### src/rtl/wb_pkg.sv
// Shared writeback definitions: channel ranks, default widths and the result payload.
package wb_pkg;
  localparam int unsigned CH_ALU    = 0;
  localparam int unsigned CH_CSR    = 1;
  localparam int unsigned CH_DMEM   = 2;
  localparam int unsigned CH_DIV    = 3;
  localparam int unsigned CH_REM    = 4;
  localparam int unsigned CH_MUL    = 5;
  localparam int unsigned WB_NCH    = 6;
  localparam int unsigned WB_XLEN   = 64;
  localparam int unsigned WB_RIDX_W = 5;

  typedef struct packed {
    logic [WB_RIDX_W-1:0] rd;
    logic [WB_XLEN-1:0]   data;
  } wb_req_t;
endpackage

### src/rtl/rr_arbiter.sv
// One-hot grant among N requesters. Round-robin with a pointer when WB_RR_EN is defined,
// otherwise fixed priority (lowest index wins) with no state.
module rr_arbiter #(
  parameter int unsigned N = 6
) (
  input  logic         clk,
  input  logic         rst_n,
  input  logic [N-1:0] req,
  input  logic         advance,
  input  logic         flush,
  output logic [N-1:0] gnt
);
`ifdef WB_RR_EN
  localparam int unsigned PW = (N > 1) ? $clog2(N) : 1;

  logic [PW-1:0] ptr;
  logic [PW-1:0] ptr_nxt;
  logic [PW-1:0] idx;
  logic          found;

  // Search from ptr upward with wrap; pointer moves past the winner only on a transfer.
  always_comb begin
    gnt     = '0;
    ptr_nxt = ptr;
    idx     = '0;
    found   = 1'b0;
    for (int unsigned i = 0; i < N; i++) begin
      idx = PW'((32'(ptr) + i) % N);
      if (!found && req[idx]) begin
        gnt[idx] = 1'b1;
        found    = 1'b1;
        ptr_nxt  = (32'(idx) == N - 1) ? '0 : PW'(32'(idx) + 1);
      end
    end
    if (flush) begin
      gnt     = '0;
      ptr_nxt = ptr;
    end
    if (!advance) ptr_nxt = ptr;
  end

  always_ff @(posedge clk or negedge rst_n) begin
    if (!rst_n) ptr <= '0;
    else        ptr <= ptr_nxt;
  end
`else
  logic found;
  logic unused_fixed;

  assign unused_fixed = ^{clk, rst_n, advance};

  always_comb begin
    gnt   = '0;
    found = 1'b0;
    for (int i = 0; i < int'(N); i++) begin
      if (!found && req[i]) begin
        gnt[i] = 1'b1;
        found  = 1'b1;
      end
    end
    if (flush) gnt = '0;
  end
`endif
endmodule

### src/rtl/wb_arbiter.sv
// Writeback arbiter: picks one result source per cycle and registers it onto the RF write port.
// Build option: WB_RR_EN selects round-robin arbitration (fixed priority otherwise).
module wb_arbiter
  import wb_pkg::*;
#(
  parameter int unsigned NCH    = WB_NCH,
  parameter int unsigned XLEN   = WB_XLEN,
  parameter int unsigned RIDX_W = WB_RIDX_W
) (
  input  logic                  clk,
  input  logic                  rst_n,
  input  logic                  flush_i,
  input  logic [NCH-1:0]        src_valid_i,
  input  logic [NCH*RIDX_W-1:0] src_rd_i,
  input  logic [NCH*XLEN-1:0]   src_data_i,
  output logic [NCH-1:0]        src_ready_o,
  output logic                  rf_we_o,
  output logic [RIDX_W-1:0]     rf_waddr_o,
  output logic [XLEN-1:0]       rf_wdata_o,
  output logic [NCH-1:0]        wb_stall_o
);
  logic [NCH-1:0]    gnt;
  logic              advance;
  logic [RIDX_W-1:0] mux_rd;
  logic [XLEN-1:0]   mux_data;
  wb_req_t           sel;

  // Grants are suppressed while in reset so nothing is consumed before the port is live.
  rr_arbiter #(.N(NCH)) u_arb (
    .clk     (clk),
    .rst_n   (rst_n),
    .req     (src_valid_i),
    .advance (advance),
    .flush   (flush_i | ~rst_n),
    .gnt     (gnt)
  );

  assign advance     = |gnt;
  assign src_ready_o = gnt;

  // One-hot grant turns the slice select into a plain AND-OR mux.
  always_comb begin
    mux_rd   = '0;
    mux_data = '0;
    for (int unsigned c = 0; c < NCH; c++) begin
      if (gnt[c]) begin
        mux_rd   = mux_rd   | src_rd_i[c*RIDX_W +: RIDX_W];
        mux_data = mux_data | src_data_i[c*XLEN +: XLEN];
      end
    end
    sel.rd   = WB_RIDX_W'(mux_rd);
    sel.data = WB_XLEN'(mux_data);
  end

  always_ff @(posedge clk or negedge rst_n) begin
    if (!rst_n) begin
      rf_we_o    <= 1'b0;
      rf_waddr_o <= '0;
      rf_wdata_o <= '0;
      wb_stall_o <= '0;
    end else begin
      rf_we_o    <= advance && (sel.rd != '0);
      wb_stall_o <= src_valid_i & ~gnt & {NCH{~flush_i}};
      if (advance) begin
        rf_waddr_o <= RIDX_W'(sel.rd);
        rf_wdata_o <= XLEN'(sel.data);
      end
    end
  end
endmodule
### config.mk
export PLATFORM = ihp-sg13g2
export DESIGN_NAME = wb_arbiter
export DESIGN_NICKNAME = d
export VERILOG_FILES = /design/src/rtl/wb_pkg.sv /design/src/rtl/rr_arbiter.sv /design/src/rtl/wb_arbiter.sv
export SDC_FILE = /design/constraint.sdc
export NUM_CORES = 1
export LEC_CHECK = 0
export ABC_AREA = 1
export CAP_MARGIN = 20
export CORE_ASPECT_RATIO = 1.75
export CORE_MARGIN = 20
export CORE_UTILIZATION = 48
export CTS_CLUSTER_SIZE = 5
export DETAILED_ROUTE_END_ITERATION = 8
export DONT_BUFFER_PORTS = 1
export GPL_ROUTABILITY_DRIVEN = 0
export SYNTH_ARGS = -nofsm -noshare
export SYNTH_HDL_FRONTEND = slang
export SYNTH_SLANG_ARGS = --single-unit
export TNS_END_PERCENT = 30
### constraint.sdc
create_clock -name clk -period 1.7 [get_ports clk]
set_input_delay 0.34 -clock clk [delete_from_list [all_inputs] [get_ports clk]]
set_output_delay 0.34 -clock clk [all_outputs]
set_load 0.02 [all_outputs]
==> impl_metrics.toml, run 1 <==
[floorplan]
rows = 48
die_w_um = 145
start_util_pct = 49.0
num_tap_cells = 0
die_y_um = 224
ioPinCount = 505
die-area_um2 = 32600
core_um2 = 19000

[worst_setup_path]
rrSetupSlack_ns = 1.10
crit_path_frequent_cell = "buf_8"
cp-start-kind = "input pin"
worst-path-buf-inv = 3
critical_path_arrival_ns = 1.13
r2r_start = "rf_wdata_o[11]"
cp_cell_sequence = "inv_1 -> nor2_2 -> nand2_2 -> nor3_1 -> buf_8 -> buf_8"
cp_slowest_cell = "nor3_1"
r2r_cells = 2
cp.required_ns = 1.36
endpoint_kind = "output port"
critical_path_class = "in -> out"
worstPathMaxFanout = 79
crit_family = "simple AND/OR/NAND/NOR gates"
rr_endpoint = "rf_wdata_o[11]"
cp_slowest_stage_delay_ns = 0.25

[placed_design]
post_dp_cell_area_um2 = 9690
io_buffers = 0
hpwl_um = 29800
post-place-cells = 718
pre_cts_ws_ns = -0.0193

[logic_synthesis]
yosysSeqAreaShare_pct = 40.0
ys_types = 22
ys.flop_type = "dfrbpq_1"
synth_cells = 681
synth_fp_nets = 1104
yosys-top-cells-count = "nand2_1, a22oi_1, dfrbpq_1"
syn_area_um2 = 9300
synth_area_leader_cell = "dfrbpq_1"
ys_ff_latch = 76
synth_top_area_share_pct = 40.0
yosysMostFrequentCell = "nand2_1"
syn_area_per_cell_um2 = 13.7
ys_warn_count = 1
synthTopCellsByArea = "dfrbpq_1, nand2_1, a22oi_1"

[clocking]
cts_resized = 0
cts_tree = "built"
cts_made_buffers = 17
post-cts-setup-buffers = 0
clock_sinks = 76
clk_pin_slew_ns = 0.03
htree_levels = 4
cts_buffer_depth = 2
clock_latency_ns = 0.30
clockRootBuffer = "buf_8"
ctsHoldBuffers = 0

[global_routing]
grt_antenna_before_repair = 0
overflow = 0
grt_pass1_vias = 5408
grtUsageTotal_pct = 13.9
grt_pass1_wl_um = 47700
grt_max_degree = 80

[drt]
ant_nets = 0
routed_wirelength_um = 34300
vias = 5661
dr.first_iter.drc_count = 512
vias_per_cell = 7.66
firstDrtPassIters = 5
drt_drc_violations_left = 0
routedWlPerCell_um = 46.4

[timing]
fin_crit_ns = 1.47
hold_viol = 0
setup_viol = 0
relSlewSlack_pct = 88.3
worst_pin_slew_ns = 0.294
max_freq_mhz = 680
fin_skew_ns = 0
timing.hold.ws_ns = 0.0932
drv_fanout = 1
setup_tns_ns = 0
period_share_pct = 86.5
slew_violations = 0
setup_ws_ns = 0.230
grt_setup_unrepaired = "no"

[run_status]
violations = "fanout limit"
outcome = "complete, but fails checks"

[cells_and_area]
seqCellArea_um2 = 3720
fillCellCount = 1075
layout-drive-gt1-share_pct = 13.9
diodes = 0
multi_input_area_um2 = 4860
final_cell_area_um2 = 10500
instances_no_fill = 739
fin_nets = 1160
syn_to_final_growth_pct = 12.4

[min_path]
hold_depth = 1
hp-start = "flush_i"
hold_path.class = "in -> reg"
min_to = "wb_stall_o[3]"

[pwr]
clkPwrFrac_pct = 37.2
swShare_pct = 20.2
power.internal_mw = 4.33
power_density_nw_per_um2 = 519
combPwrFrac_pct = 6.4
power.leakage_nw = 597
p_switching_mw = 1.10
peakVddDrop_mv = 5.96
p_seq_share_pct = 56.4

[flow_run]
maxCapViolations = 0
-- power groups by stage --
| stage | logic [mW] | registers [mW] | clock network (mW) |
|---|---|---|---|
| 6_report | 0.349 | 3.06 | 2.02 |
| 5_1_grt | 0.391 | 3.08 | 2.13 |
| 4_1_cts | 0.349 | 3.07 | 2.05 |
| 3_5_place_dp | 0.348 | 3.08 | 0 |
| 3_3_place_gp | 0.331 | 3.09 | 0 |
| 2_1_floorplan | 0.291 | 2.99 | 0 |
-- area by class of cell --
type,count,area share (%)
Clock buffer,17,7.16
Clock inverter,4,0.208
Timing Repair Buffer,90,9.63
Multi-Input combinational cell,535,46.5
Inverter,17,0.954
Sequential cell,76,35.6
-- cells in the final DEF, fill, tap and decap left out, types with 16 or more instances in the layout --
cell      instances
nor2_1           21
nor2b_1          43
nand4_1          59
nand2_1         174
inv_1            19
buf_8            17
a22oi_1         102
buf_2            27
buf_1            41
nand2_2          33
dfrbpq_1         76
a21oi_1          40
buf_16           16
nand3_1          35
-- flip-flops by register name (all words and copies together) (netlist names) --
signal and cells:
wb_stall_o 6, rf_waddr_o 5, rf_we_o 1, rf_wdata_o 64
-- cells by family after synthesis --
logic type | share of synthesized area (%)
and+or+nand+nor | 35.8
DFF | 40.0
buffers and inverters | 7.75
AOI/OAI and AO/OA | 16.4
-- metrics by stage --
step                utilization, %  power, mW
finish                        55.1       5.43
global route                  55.1       5.61
CTS                           55.1       5.47
detailed placement            51.0       3.43
global placement              51.0       3.42
floorplan                        -       3.29
-- layer usage --
metal   global-route usage (%)  wire (um)
Metal3                    23.3      17000
Metal2                    32.4      14800
Metal4                   0.734       2420
Metal5                       0         89
-- how the worst max path moves through the flow --
| stage | from | to | slack, ns | cells past startpoint |
|---|---|---|---|---|
| floorplan | flush_i | src_ready_o[5] | 0.29 | 8 |
| global placement | rst_n | rf_wdata_o[0] | 0.14 | 10 |
| detailed placement | rst_n | rf_wdata_o[21] | -0.02 | 11 |
| CTS | rst_n | src_ready_o[4] | 0.14 | 6 |
| global route | rst_n | src_ready_o[4] | 0.06 | 6 |
| finish | rst_n | src_ready_o[4] | 0.23 | 6 |
(Power assumes the default switching activity.)
==> run 2: changes to the inputs <==
--- a/config.mk
+++ b/config.mk
@@ -9,7 +9,7 @@
 export CAP_MARGIN = 20
 export CORE_ASPECT_RATIO = 1.75
 export CORE_MARGIN = 20
-export CORE_UTILIZATION = 48
+export CORE_UTILIZATION = 30
 export CTS_CLUSTER_SIZE = 5
 export DETAILED_ROUTE_END_ITERATION = 8
 export DONT_BUFFER_PORTS = 1
==> run 2 against run 1 <==
  * Final area increased by 0.14%
  * Non-clock buffer count increased by 3
  * Cell count increased by 0.41%
  * Worst setup slack improved by 0.046 ns
  * Critical path type unchanged
  * Combinational power increased by 2%
  * The run still ends with fanout limit unresolved
==> impl_metrics.toml, run 2 (synthesis results as in run 1) <==
[pwr]
clkPwrFrac_pct = 37.4
p_total_mw = 5.46
power_density_nw_per_um2 = 521
p_seq_share_pct = 56.1
swShare_pct = 20.5
p_switching_mw = 1.12
power.internal_mw = 4.34
peakVddDrop_mv = 5.02
combPwrFrac_pct = 6.5
power.leakage_nw = 1280

[cells_and_area]
syn_to_final_growth_pct = 12.6
final_common_cell = "nand2_1"
fillCellCount = 1984
top_regs = "rf_wdata_o (64), wb_stall_o (6), rf_waddr_o (5)"
multi_input_area_um2 = 4860
layout-drive-gt1-share_pct = 13.9
largest_register_ffs = 64
fin_nets = 1163
top_register = "rf_wdata_o"
seqCellArea_um2 = 3720
diodes = 0
layout_common_cells = "nand2_1, a22oi_1, dfrbpq_1, nand4_1, buf_1"

[clocking]
htree_levels = 4
clockRootBuffer = "buf_8"
cts_tree = "built"
clock_sinks = 76
post-cts-setup-buffers = 0
cts_buffer_depth = 2
clk_pin_slew_ns = 0.03
cts_made_buffers = 17
clock_latency_ns = 0.29

[floorplan]
die-area_um2 = 47200
start_util_pct = 31.0
core_um2 = 30000
ioPinCount = 505
die_w_um = 173
num_tap_cells = 0
die_y_um = 273
rows = 60

[global_routing]
grt_pass1_wl_um = 50200
grt_pass1_vias = 5536
grtUsageTotal_pct = 10.1
grt_antenna_before_repair = 0
overflow = 0
grt_max_degree = 80

[drt]
routed_wirelength_um = 36800
ant_nets = 0
firstDrtPassIters = 4
routedWlPerCell_um = 49.5
drt_drc_violations_left = 0
vias_per_cell = 7.63
vias = 5658
dr.first_iter.drc_count = 427

[min_path]
hold_depth = 1
hold_path.class = "in -> reg"
min_to = "wb_stall_o[2]"
hp-start = "flush_i"

[worst_setup_path]
r2r_cells = 2
endpoint_kind = "output port"
rr_endpoint = "rf_wdata_o[57]"
critical_path_class = "in -> out"
cp.required_ns = 1.36
critical_path_arrival_ns = 1.08
worstPathMaxFanout = 79
r2r_start = "rf_wdata_o[57]"
rrSetupSlack_ns = 1.11
cp-start-kind = "input pin"

[timing]
period_share_pct = 83.8
drv_fanout = 1
max_freq_mhz = 702
grt_setup_unrepaired = "no"
fin_skew_ns = 0
setup_tns_ns = 0
slew_violations = 0
setup_viol = 0
relSlewSlack_pct = 88.9
fin_crit_ns = 1.42
setup_ws_ns = 0.275
hold_viol = 0
worst_pin_slew_ns = 0.279

[placed_design]
io_buffers = 0
pre_cts_ws_ns = 0.0165
hpwl_um = 32100

[flow_run]
maxCapViolations = 0

[run_status]
outcome = "complete, but fails checks"
violations = "fanout limit"
## run 2: cell count changes in the layout (fill, tap and decap cells not counted)
cell	change
buf_1	+3
buf_2	-2
buf_8	-2
buf_4	+4
## run 2: metal layers
layer / track usage (%) / wire (um) / up-vias
Metal2: 24.0 / 17300 / 2766
Metal4: 0.438 / 1870 / 2
Metal3: 16.8 / 17600 / 297
Metal5: 0 / 7 / -
Metal1: - / - / 2593
## run 2: worst max-delay path, stage by stage
cell,delay (ns)
inv_1,0.06
nor2_2,0.12
nand2_2,0.08
nor3_1,0.15
buf_4,0.18
buf_8,0.11
## run 2: cell type report
| cell class | instances | area share, % |
|---|---|---|
| Timing Repair Buffer | 93 | 9.75 |
| Clock inverter | 4 | 0.208 |
| Sequential cell | 76 | 35.5 |
| Multi-Input combinational cell | 535 | 46.4 |
| Clock buffer | 17 | 7.15 |
| Inverter | 17 | 0.953 |
## run 2: power by group through the flow
stage | sequential, mW | combinational, mW | clock [mW]
finish | 3.06 | 0.356 | 2.04
CTS | 3.07 | 0.358 | 2.09
global route | 3.08 | 0.402 | 2.15
detailed placement | 3.09 | 0.357 | 0
floorplan | 2.99 | 0.291 | 0
global placement | 3.09 | 0.347 | 0
## run 2: what timing repair did
action	in CTS	in global routing
hold buffers	0	0
hold endpoints to repair	0	0
resized for setup	0	2
setup endpoints to repair	0	1
## run 2: worst max path at each step
stage	cells after the start	endpoint	startpoint	slack (ns)
2_1_floorplan	8	src_ready_o[5]	flush_i	0.29
3_3_place_gp	7	rf_wdata_o[52]	rst_n	0.03
3_5_place_dp	7	rf_wdata_o[52]	rst_n	0.02
4_1_cts	6	src_ready_o[3]	rst_n	0.08
5_1_grt	7	src_ready_o[5]	rst_n	0.0001
6_report	6	src_ready_o[4]	rst_n	0.28
## run 2: stage by stage
stage | std cells | utilization, % | hold WS, ns | cell area [um2]
after CTS | 742 | 34.8 | 0.0876 | 10500
after floorplan | 681 | - | 0.338 | 9300
final | 742 | 34.9 | 0.104 | 10500
after global routing | 742 | 34.9 | 0.0683 | 10500
after detailed placement | 721 | 32.3 | 0.377 | 9690
after global placement | 721 | 32.3 | 0.373 | 9690
